===== src/rtl/timer_pkg.sv =====
// timer_pkg: shared state encoding, register offsets, modes and CTRL bit positions for the timer.
package timer_pkg;

    typedef enum logic [1:0] {IDLE, LOAD, CNT, INT} state_t;

    localparam logic [1:0] REG_CTRL   = 2'd0;
    localparam logic [1:0] REG_PRESET = 2'd1;
    localparam logic [1:0] REG_COUNT  = 2'd2;

    localparam logic [1:0] MODE_ONESHOT = 2'b00;
    localparam logic [1:0] MODE_RELOAD  = 2'b01;

    localparam int EN      = 0;
    localparam int MODE_LO = 1;
    localparam int MODE_HI = 2;
    localparam int IM      = 3;

endpackage


===== src/rtl/timer.sv =====
// timer: memory-mapped countdown timer with one-shot (level irq) and auto-reload (pulse irq) modes.
module timer
    import timer_pkg::*;
#(
    parameter int CNT_W = 32
) (
    input  logic        clk,
    input  logic        reset,
    input  logic [1:0]  addr,
    input  logic        we,
    input  logic [31:0] wd,
    output logic [31:0] rd,
    output logic        irq
);

    state_t             state, state_n;
    logic [3:0]         ctrl;
    logic [CNT_W-1:0]   preset, count, count_n;
    logic               flag, flag_n, set_flag, en_clr;
    logic               wr_ctrl, wr_preset;

    assign wr_ctrl   = we && addr == REG_CTRL;
    assign wr_preset = we && addr == REG_PRESET;

    always_comb begin
        state_n  = state;
        count_n  = count;
        set_flag = 1'b0;
        en_clr   = 1'b0;
        flag_n   = flag;
        case (state)
            IDLE: state_n = ctrl[EN] ? LOAD : IDLE;
            LOAD: begin
                count_n = preset;
                state_n = CNT;
            end
            CNT: begin
                if (!ctrl[EN])
                    state_n = IDLE;
                else if (count > CNT_W'(1))
                    count_n = count - CNT_W'(1);
                else begin
                    count_n  = '0;
                    set_flag = 1'b1;
                    state_n  = INT;
                end
            end
            INT: begin
                state_n = IDLE;
                if (ctrl[MODE_HI:MODE_LO] == MODE_RELOAD)
                    flag_n = 1'b0;
                else
                    en_clr = 1'b1;
            end
            default: state_n = IDLE;
        endcase
        // a flag set in this cycle outranks the clear caused by a config write
        flag_n = set_flag ? 1'b1 : (wr_ctrl || wr_preset) ? 1'b0 : flag_n;
    end

    always_ff @(posedge clk) begin
        if (reset) begin
            state  <= IDLE;
            ctrl   <= '0;
            preset <= '0;
            count  <= '0;
            flag   <= 1'b0;
        end else begin
            state <= state_n;
            count <= count_n;
            flag  <= flag_n;
            if (wr_ctrl)
                ctrl <= wd[3:0];
            else if (en_clr)
                ctrl[EN] <= 1'b0;
            if (wr_preset)
                preset <= wd[CNT_W-1:0];
        end
    end

    assign rd  = addr == REG_CTRL   ? {28'd0, ctrl} :
                 addr == REG_PRESET ? 32'(preset)   :
                 addr == REG_COUNT  ? 32'(count)    : 32'd0;
    assign irq = flag & ctrl[IM];

endmodule


===== config.mk =====
export PLATFORM = asap7
export DESIGN_NAME = timer
export DESIGN_NICKNAME = d
export VERILOG_FILES = /design/src/rtl/timer_pkg.sv /design/src/rtl/timer.sv
export SDC_FILE = /design/constraint.sdc
export NUM_CORES = 1
export LEC_CHECK = 0
export BUFFER_PORTS_ARGS = -buffer_cell BUFx2_ASAP7_75t_R
export CAP_MARGIN = 20
export CORE_MARGIN = 1
export CORE_UTILIZATION = 40
export CORNER = BC
export DETAILED_ROUTE_END_ITERATION = 16
export PLACE_DENSITY = 0.65
export SYNTH_ARGS = -nofsm -noshare
export SYNTH_HDL_FRONTEND = slang
export SYNTH_SLANG_ARGS = --single-unit

===== constraint.sdc =====
# times in ps, capacitances in fF
create_clock -name clk -period 620 [get_ports clk]
set_clock_uncertainty 5 [all_clocks]
set_input_delay 31 -clock clk [delete_from_list [all_inputs] [get_ports clk]]
set_output_delay 31 -clock clk [all_outputs]
set_load 10 [all_outputs]

==> results of run 1 <==
## registers in the layout (all words and copies together), names as in the netlist
register  count
flag          1
ctrl          4
count        32
preset       32
state         2
## through the flow
| stage | util (%) | cell area, sq um | cells |
|---|---|---|---|
| floorplan | - | 66.02 | 501 |
| global placement | 43.07 | 69.95 | 614 |
| detailed placement | 43.07 | 69.95 | 614 |
| CTS | 45.77 | 74.33 | 661 |
| global route | 45.93 | 74.59 | 662 |
| finish | 45.93 | 74.59 | 662 |
## cell type report
| cell class | count | area (sq um) |
|---|---|---|
| fillers | 816 | 87.82 |
| flip-flops and latches | 71 | 20.70 |
| well taps | 94 | 2.741 |
| clock buffers | 14 | 1.968 |
| clock inverters | 1 | 0.07290 |
| repair buffers | 104 | 7.800 |
| inverters | 30 | 1.312 |
| multi-input cells | 348 | 39.99 |
## how the worst max path moves through the flow
stage | startpoint | cells past startpoint | slack (ps) | endpoint
final | state[0] | 5 | 309 | count[0]
after global routing | state[0] | 5 | 300 | count[14]
after CTS | state[0] | 5 | 314 | count[0]
after detailed placement | state[0] | 5 | 318 | count[17]
after global placement | state[0] | 5 | 324 | count[17]
after floorplan | count[11] | 6 | 394 | count[30]
## cells by family after synthesis
logic type / count (synthesis) / share of synthesized area [%]
xor gates and xnor gates: 9 / 2.186
buffers and inverters: 82 / 8.083
and+or+nand+nor: 168 / 23.85
DFF: 71 / 31.36
AOI/OAI and AO/OA: 171 / 34.52
## per-layer routing
metal  routed length [microns]  vias to the layer above
M1                           -                     2011
M6                           0                        0
M3                         697                      283
M5                          47                        0
M2                         602                     2830
M7                           0                        -
M4                         121                       54
## synthesized netlist by cell type
master,count
AND5x1,11
AOI21x1,13
AND4x1,22
AOI211x1,6
OAI22x1,32
NAND3x1,3
OR2x2,2
OA22x2,2
AO21x1,38
OA21x2,10
AO221x1,2
BUFx6f,2
OA31x2,1
NOR2x1,7
OR4x1,3
OA221x2,5
INVx1,30
DFFHQNx1,71
BUFx3,6
AND3x1,20
AND2x2,14
OA211x2,37
OR3x1,32
NAND2x1,49
OA33x2,2
AOI22x1,1
BUFx2,44
XNOR2x2,2
XOR2x2,7
AOI221x1,22
AND4x2,5
## timing repair
item                                   4_1_cts  5_1_grt
endpoints found under the hold margin       35        0
hold buffers                                32        0
setup buffers                                0        0
## critical path, cell delays in order (launching register included)
cell and delay, ps:
DFFHQNx1 59, INVx1 27, AND2x2 64, NOR2x1 89
OR4x1 40, AOI21x1 9
## power by group through the flow
stage,logic [mW],registers (mW),clock network [mW]
after floorplan,0.104,0.194,0
after global placement,0.113,0.198,0
after detailed placement,0.113,0.198,0
after CTS,0.118,0.192,0.146
after global routing,0.124,0.192,0.152
final,0.119,0.192,0.144
## layout by cell type (no fill, tap or decap), drive strengths merged
| cell type | synthesis | routed |
|---|---|---|
| AND2 | 14 | 14 |
| AND3 | 20 | 20 |
| AND4 | 27 | 27 |
| AND5 | 11 | 11 |
| AO21 | 38 | 38 |
| AO221 | 2 | 2 |
| AOI21 | 13 | 13 |
| AOI211 | 6 | 6 |
| AOI22 | 1 | 1 |
| AOI221 | 22 | 22 |
| BUF | 52 | 118 |
| DFFHQN | 71 | 71 |
| INV | 30 | 31 |
| NAND2 | 49 | 49 |
| NAND3 | 3 | 3 |
| NOR2 | 7 | 7 |
| OA21 | 10 | 10 |
| OA211 | 37 | 37 |
| OA22 | 2 | 2 |
| OA221 | 5 | 5 |
| OA31 | 1 | 1 |
| OA33 | 2 | 2 |
| OAI22 | 32 | 32 |
| OR2 | 2 | 2 |
| OR3 | 32 | 32 |
| OR4 | 3 | 3 |
| XNOR2 | 2 | 2 |
| XOR2 | 7 | 7 |
==> metrics.yaml, run 1 <==
fmax_mhz: 3220
die_w_microns: 14.85
r2r-end: "count[0]"
ys_ff_latch: 71
fp-row-count: 47
net-switching-power_uw: 137.4
yosys.area.top_type: "DFFHQNx1"
grt_usage_pct: 8.270
postSynthCellCount: 501
timing.rr.start: "state[0]"
p_per_area_nw_per_um2: 6092
hpwl_microns: 1009
finalCriticalPeriod_ps: 310.6
syn_area_sq_um: 66.02
p_seq_share_pct: 42.2
clk_latency_ps: 47
cts.sinks: 71
use_m4_pct: 2.803
cts_tree: "built"
leakagePower_nw: 46.72
crit_path_start_kind: "flip-flop"
areaGrowthSynthToFinish_pct: 12.99
p_clk_share_pct: 31.7
fin_ws_ps: 309.4
worst_pin_slew_ps: 209.5
antenna_left: 0
crit_type: "flip-flop to flip-flop"
max-slew-margin-rel_pct: 34.53
grt_pass1_vias: 4937
status: "finished clean"
io_pins: 70
via_per_inst: 7.822
first_pass_iters: 3
min_from: "we"
setup-violations-final: 0
grt_pass1_wl_microns: 2412
crit_arrival_ps: 340
fin_crit_sh_pct: 50.09
cts_resized: 0
yosys_warnings: 1
routed_wl_microns: 1469
tns_ps: 0
p_total_uw: 454.4
root_buffer: "BUFx4"
drv_cap: 0
fin_hold_ws_ps: 8.473
clock_path_buffers: 2
die_h_microns: 14.85
gp_congestion: 0.5744
drcViolationCount: 0
portBuffers: 69
groute.layer.m3.usage_pct: 16.07
htreeDepth: 3
syn_nets: 538
reg2reg_depth: 5
reg2reg_slack_ps: 309
path_max_fanout: 36
finalMaxSlewViolations: 0
cp.required_ps: 649
dieArea_sq_um: 220.4
ys_seq_area_share_pct: 31.36
rsz0062_at_grt: "false"
worstHoldEndpoint: "ctrl[0]"
swShare_pct: 30.24
grt.busiest_layer: "M2"
intPower_uw: 316.9
vias: 5178
dp_slack_ps: 317.9
final_nets: 601
use_m2_pct: 19.02
endpoint_kind: "flip-flop"
clk_pin_slew_worst_paths_ps: 17
yosys.cell_types.count: 31
core_area_sq_um: 162.4
drt_iter0_markers: 107
hold_viol: 0
ir_drop_mv: 2.343
overflow: 0
synth.top_cell.area_share_pct: 31.36
grt_max_degree: 65
whs_path_depth: 3
cts_buffers: 9
combPwrFrac_pct: 26.1
drive_gt1_share_pct: 36.44
synth_area_leaders: "DFFHQNx1 31%, OAI22x1 7.1%, AOI221x1 6.8%"
antenna_cells: 0
avgSynthCellArea_sq_um: 0.1318
hold_path_class: "primary input to flip-flop"
start_util_pct: 40.65
wl_per_cell_microns: 2.219
(Power assumes the default switching activity.)
==> inputs of run 2 (changes only) <==
Settings changed: ABC_AREA set to 1, PLACE_DENSITY 0.65 to 0.64.
Clock period 620 ps to 290 ps, I/O delays scaled along.
==> run 2 against run 1 <==
Cell area increased by 15%. Critical endpoint is now count[3]. Highest routed layer unchanged. Total power increased by 130%. Critical path type unchanged. Synthesized cell count increased by 19%. Hold slack got worse by 6.0 ps.
==> metrics.yaml, run 2 <==
p_per_area_nw_per_um2: 12250
whs_path_depth: 4
io_pins: 70
yosysMostFrequentCell: "NAND2x1"
drcViolationCount: 0
root_buffer: "BUFx4"
avgSynthCellArea_sq_um: 0.1178
clk_latency_ps: 50
reg_top3: "count x32, preset x32, ctrl x4"
max-slew-margin-rel_pct: 70.08
cts_resized: 0
timing.rr.start: "state[0]"
synth.top_cell.area_share_pct: 29.39
start_util_pct: 41.08
yosys_warnings: 1
fin_crit_sh_pct: 78.01
first_pass_iters: 3
status: "finished clean"
fin_hold_ws_ps: 2.490
cp.required_ps: 326
fmax_mhz: 4420
worst_pin_slew_ps: 95.75
ir_drop_mv: 3.069
postSynthCellCount: 598
grt_pass1_wl_microns: 2505
cts_tree: "built"
synth_commonest_cells: "102 x NAND2x1, 83 x INVx1, 71 x DFFHQNx1"
dp_slack_ps: 66.46
clk_pin_slew_worst_paths_ps: 23
final_common_cell: "BUFx2"
yosys_most_used_dff: "DFFHQNx1"
crit_type: "flip-flop to flip-flop"
ys_async_sr_fraction_pct: 0
gp_congestion: 0.5689
grt_max_degree: 35
crit_path_start_kind: "flip-flop"
yosys.area.top_type: "DFFHQNx1"
setup-violations-final: 0
tns_ps: 0
leakagePower_nw: 53.79
reg2reg_depth: 8
clock_path_buffers: 2
antenna_left: 0
layout_common_cells: "166 x BUFx2, 102 x NAND2x1, 83 x INVx1, 71 x DFFHQNx1, 63 x NOR2x1"
dieArea_sq_um: 233.1
finalCriticalPeriod_ps: 226.2
grt_pass1_vias: 5353
core_area_sq_um: 171.5
crit_arrival_ps: 262
crit_start: "state[0]"
cts_buffers: 9
hold_path_class: "primary input to flip-flop"
wl_m3_microns: 725
htreeDepth: 3
synth_area_leaders: "DFFHQNx1 29%, NAND2x1 13%, NOR2x1 7.8%"
drt_iter0_markers: 41
endpoint_kind: "flip-flop"
wl_per_cell_microns: 1.785
die_h_microns: 15.27
syn_nets: 635
hold_viol: 0
drv_cap: 0
wl_m4_microns: 107
path_max_fanout: 16
cts_setup_buffers: 0
drive_gt1_share_pct: 39.45
fp-row-count: 48
top_layer: "M5"
fin_ws_ps: 63.77
routed_wl_microns: 1524
die_w_microns: 15.27
yosys.cell_types.count: 24
wl_m2_microns: 651
antenna_cells: 0
ys_seq_area_share_pct: 29.39
cts.sinks: 71
vias: 5475
final_nets: 790
min_from: "wd[6]"
via_per_inst: 6.411
hpwl_microns: 1111
finalMaxSlewViolations: 0
grt_usage_pct: 8.328
ys_ff_latch: 71
overflow: 0
portBuffers: 69
rsz0062_at_grt: "false"
syn_area_sq_um: 70.44
areaGrowthSynthToFinish_pct: 22.17
run 2: changes by cell type in the layout (fill, tap and decap cells not counted), sizes merged, moves of 28 or more:
cell | before | now
NOR2 | 7 | 69
OAI22 | 32 | 0
AOI21 | 13 | 47
OA21 | 10 | 38
BUF | 118 | 185
NAND2 | 49 | 114
OR3 | 32 | 0
INV | 31 | 86
AO22 | 0 | 32
run 2: final timing paths:
check         endpoint  slack [ps]
max           count[3]          64
min          preset[6]           2
max reg2reg   count[3]          64
min reg2reg  count[31]          44
run 2: cell families after synthesis:
group	Yosys count	synth area share [%]
DFF	71	29.39
buffers and inverters	116	9.563
xor gates and xnor gates	12	2.732
and+or+nand+nor	191	25.52
AOI/OAI and AO/OA	208	32.79
run 2: per-stage QoR:
step	utilization, %	cell area (sq um)	total power, mW	std cells
after floorplan	-	70.44	0.7182	598
after global placement	44.45	76.21	0.7584	741
after detailed placement	44.45	76.21	0.7617	741
after CTS	49.46	84.81	1.053	837
after global routing	50.19	86.05	1.088	854
final	50.19	86.05	1.054	854
run 2: worst max-delay path, cell delays in order (launching register included):
cell,delay [ps]
DFFHQNx1,51
INVx1,17
NOR2x2,10
NAND2x1,16
AND2x2,18
INVx1,36
BUFx6f,31
OA21x2,18
AOI21x1,8
run 2: where the power goes:
group	internal [mW]	leakage, nW	switching, mW	total [mW]
combinational	0.146	40.8	0.216	0.362
sequential	0.390	11.6	0.0230	0.413
clock	0.0996	1.40	0.179	0.279
run 2: area by class of cell:
class / count / area [sq um]
inverters: 84 / 3.689
clock buffers: 9 / 0.9185
flip-flops and latches: 71 / 20.70
multi-input cells: 411 / 43.00
well taps: 96 / 2.799
fillers: 944 / 85.41
repair buffers: 176 / 13.09
clock inverters: 7 / 1.852
run 2: timing repair:
item	4_1_cts	5_1_grt
hold endpoints to repair	37	18
hold buffers	80	17
setup endpoints to repair	0	0
run 2: layer usage:
metal  GRT usage (%)  up-vias
M6                 0        0
M2             19.29     2928
M7                 0        -
M3             16.33      228
M5             1.930        0
M4             2.954       50
M1                 -     2269
==> inputs of run 3 (changes only) <==
Clock period 290 ps to 230 ps, I/O delays scaled along.
==> run 3 against run 2 <==
Cell count is 1.9% higher. Hold slack worse by 0.66 ps. Setup slack worse by 39 ps.
==> metrics.yaml, run 3 (same netlist as run 2, synthesis figures left out) <==
first_pass_iters: 3
vias: 5482
crit_path_start_kind: "flip-flop"
final_nets: 806
max_stage_delay_ps: 50
p_per_area_nw_per_um2: 15110
root_buffer: "BUFx4"
clock_path_buffers: 2
endpoint_kind: "flip-flop"
cts_tree: "built"
cts.sinks: 71
die_h_microns: 15.27
htreeDepth: 3
gp_congestion: 0.5789
antenna_cells: 0
tns_ps: 0
max-slew-margin-rel_pct: 70.30
portBuffers: 69
overflow: 0
leakagePower_nw: 55.56
layout_common_cells: "170 x BUFx2, 102 x NAND2x1, 83 x INVx1, 71 x DFFHQNx1, 63 x NOR2x1"
finalMaxSlewViolations: 0
drv_cap: 0
p_total_mw: 1.305
grt_max_degree: 35
clk_latency_ps: 50
worst_pin_slew_ps: 95.04
cts_resized: 0
fillerInstances: 963
io_pins: 70
wl_per_cell_microns: 1.747
routed_wl_microns: 1520
ir_drop_mv: 4.734
reg_top3: "count x32, preset x32, ctrl x4"
drcViolationCount: 0
fin_crit_sh_pct: 89.04
hpwl_microns: 1110
setup-violations-final: 0
crit_path_top_delay_cell: "DFFHQNx1"
hold_viol: 0
antenna_left: 0
rsz0062_at_grt: "false"
cpMostUsedCell: "INVx1"
final_common_cell: "BUFx2"
fp-row-count: 48
status: "finished clean"
timing.rr.start: "state[0]"
r2r-end: "count[16]"
start_util_pct: 41.08
path_cells: "INVx1 > NOR2x2 > NAND2x1 > AND2x2 > INVx1 > BUFx3 > OA21x2 > AOI21x1"
crit_arrival_ps: 240
drive_gt1_share_pct: 40.70
whs_path_depth: 5
cts_buffers: 9
dieArea_sq_um: 233.1
grt_pass1_vias: 5378
worstHoldEndpoint: "flag"
grt_pass1_wl_microns: 2533
via_per_inst: 6.301
fmax_mhz: 4883
finalCriticalPeriod_ps: 204.8
grt_usage_pct: 8.427
clk_pin_slew_worst_paths_ps: 22
die_w_microns: 15.27
hold_path_class: "primary input to flip-flop"
crit_type: "flip-flop to flip-flop"
reg2reg_depth: 8
core_area_sq_um: 171.5
cp.required_ps: 265
drt_iter0_markers: 80
areaGrowthSynthToFinish_pct: 22.62
reg2reg_slack_ps: 25
min_from: "addr[1]"
path_max_fanout: 31
-- run 3: cell types whose count changed in the layout (fill, tap and decap cells not counted) --
cell          before  now
BUFx2            166  170
CKINVDCx8          1    0
INVx5              1    3
CKINVDCx6p67       1    0
BUFx3              8   21
INVx3              0    2
CKINVDCx5p33       3    1
BUFx6f             2    1
-- run 3: how the worst max path moves through the flow --
stage	startpoint	slack (ps)	end
floorplan	count[9]	31	count[29]
global placement	count[20]	26	count[26]
detailed placement	count[14]	25	count[17]
CTS	state[0]	26	count[16]
global route	state[0]	14	count[1]
finish	state[0]	25	count[16]
-- run 3: cell type report --
class                           count  area (sq um)  share of cell area, %
Clock inverter                      7        0.8894                  1.030
Sequential cell                    71         20.70                  23.97
Inverter                           84         3.689                  4.271
Tap cell                           96         2.799                  3.241
Multi-Input combinational cell    411         43.00                  49.78
Clock buffer                        9        0.9185                  1.063
Timing Repair Buffer              192         14.38                  16.64
-- run 3: what timing repair did --
action,CTS,global route
endpoints found under the hold margin,37,0
setup buffers,0,0
hold buffers,101,0
-- run 3: where the power goes --
part	internal (mW)	switching, mW
Clock	0.117	0.206
Sequential	0.493	0.0255
Combinational	0.188	0.275
Total	0.798	0.507
-- run 3: through the flow --
step | setup slack (ps) | area, sq um | cells | util, % | hold slack (ps)
6_report | 25.21 | 86.37 | 870 | 50.37 | 1.831
5_1_grt | 13.54 | 86.37 | 870 | 50.37 | 2.503
4_1_cts | 25.97 | 86.37 | 870 | 50.37 | 0.2357
3_5_place_dp | 25.45 | 77.20 | 753 | 45.03 | 24.82
3_3_place_gp | 26.47 | 77.20 | 753 | 45.03 | 24.77
2_1_floorplan | 30.79 | 70.44 | 598 | - | 12.07
-- run 3: worst max-delay path, delay by kind of cell (launching register included) --
kind | cells | cell delay, ps
simple gates | 3 | 48
compound gates | 2 | 32
buf+inv | 3 | 53
flops | 1 | 50
-- run 3: per-layer routing --
layer  GRT usage [%]  vias up  wire [microns]
M4             2.937       40             102
M5             1.823        0              36
M2             19.68     2952             656
M7                 0        -               0
M3             16.54      189             725
M1                 -     2301               -
M6                 0        0               0
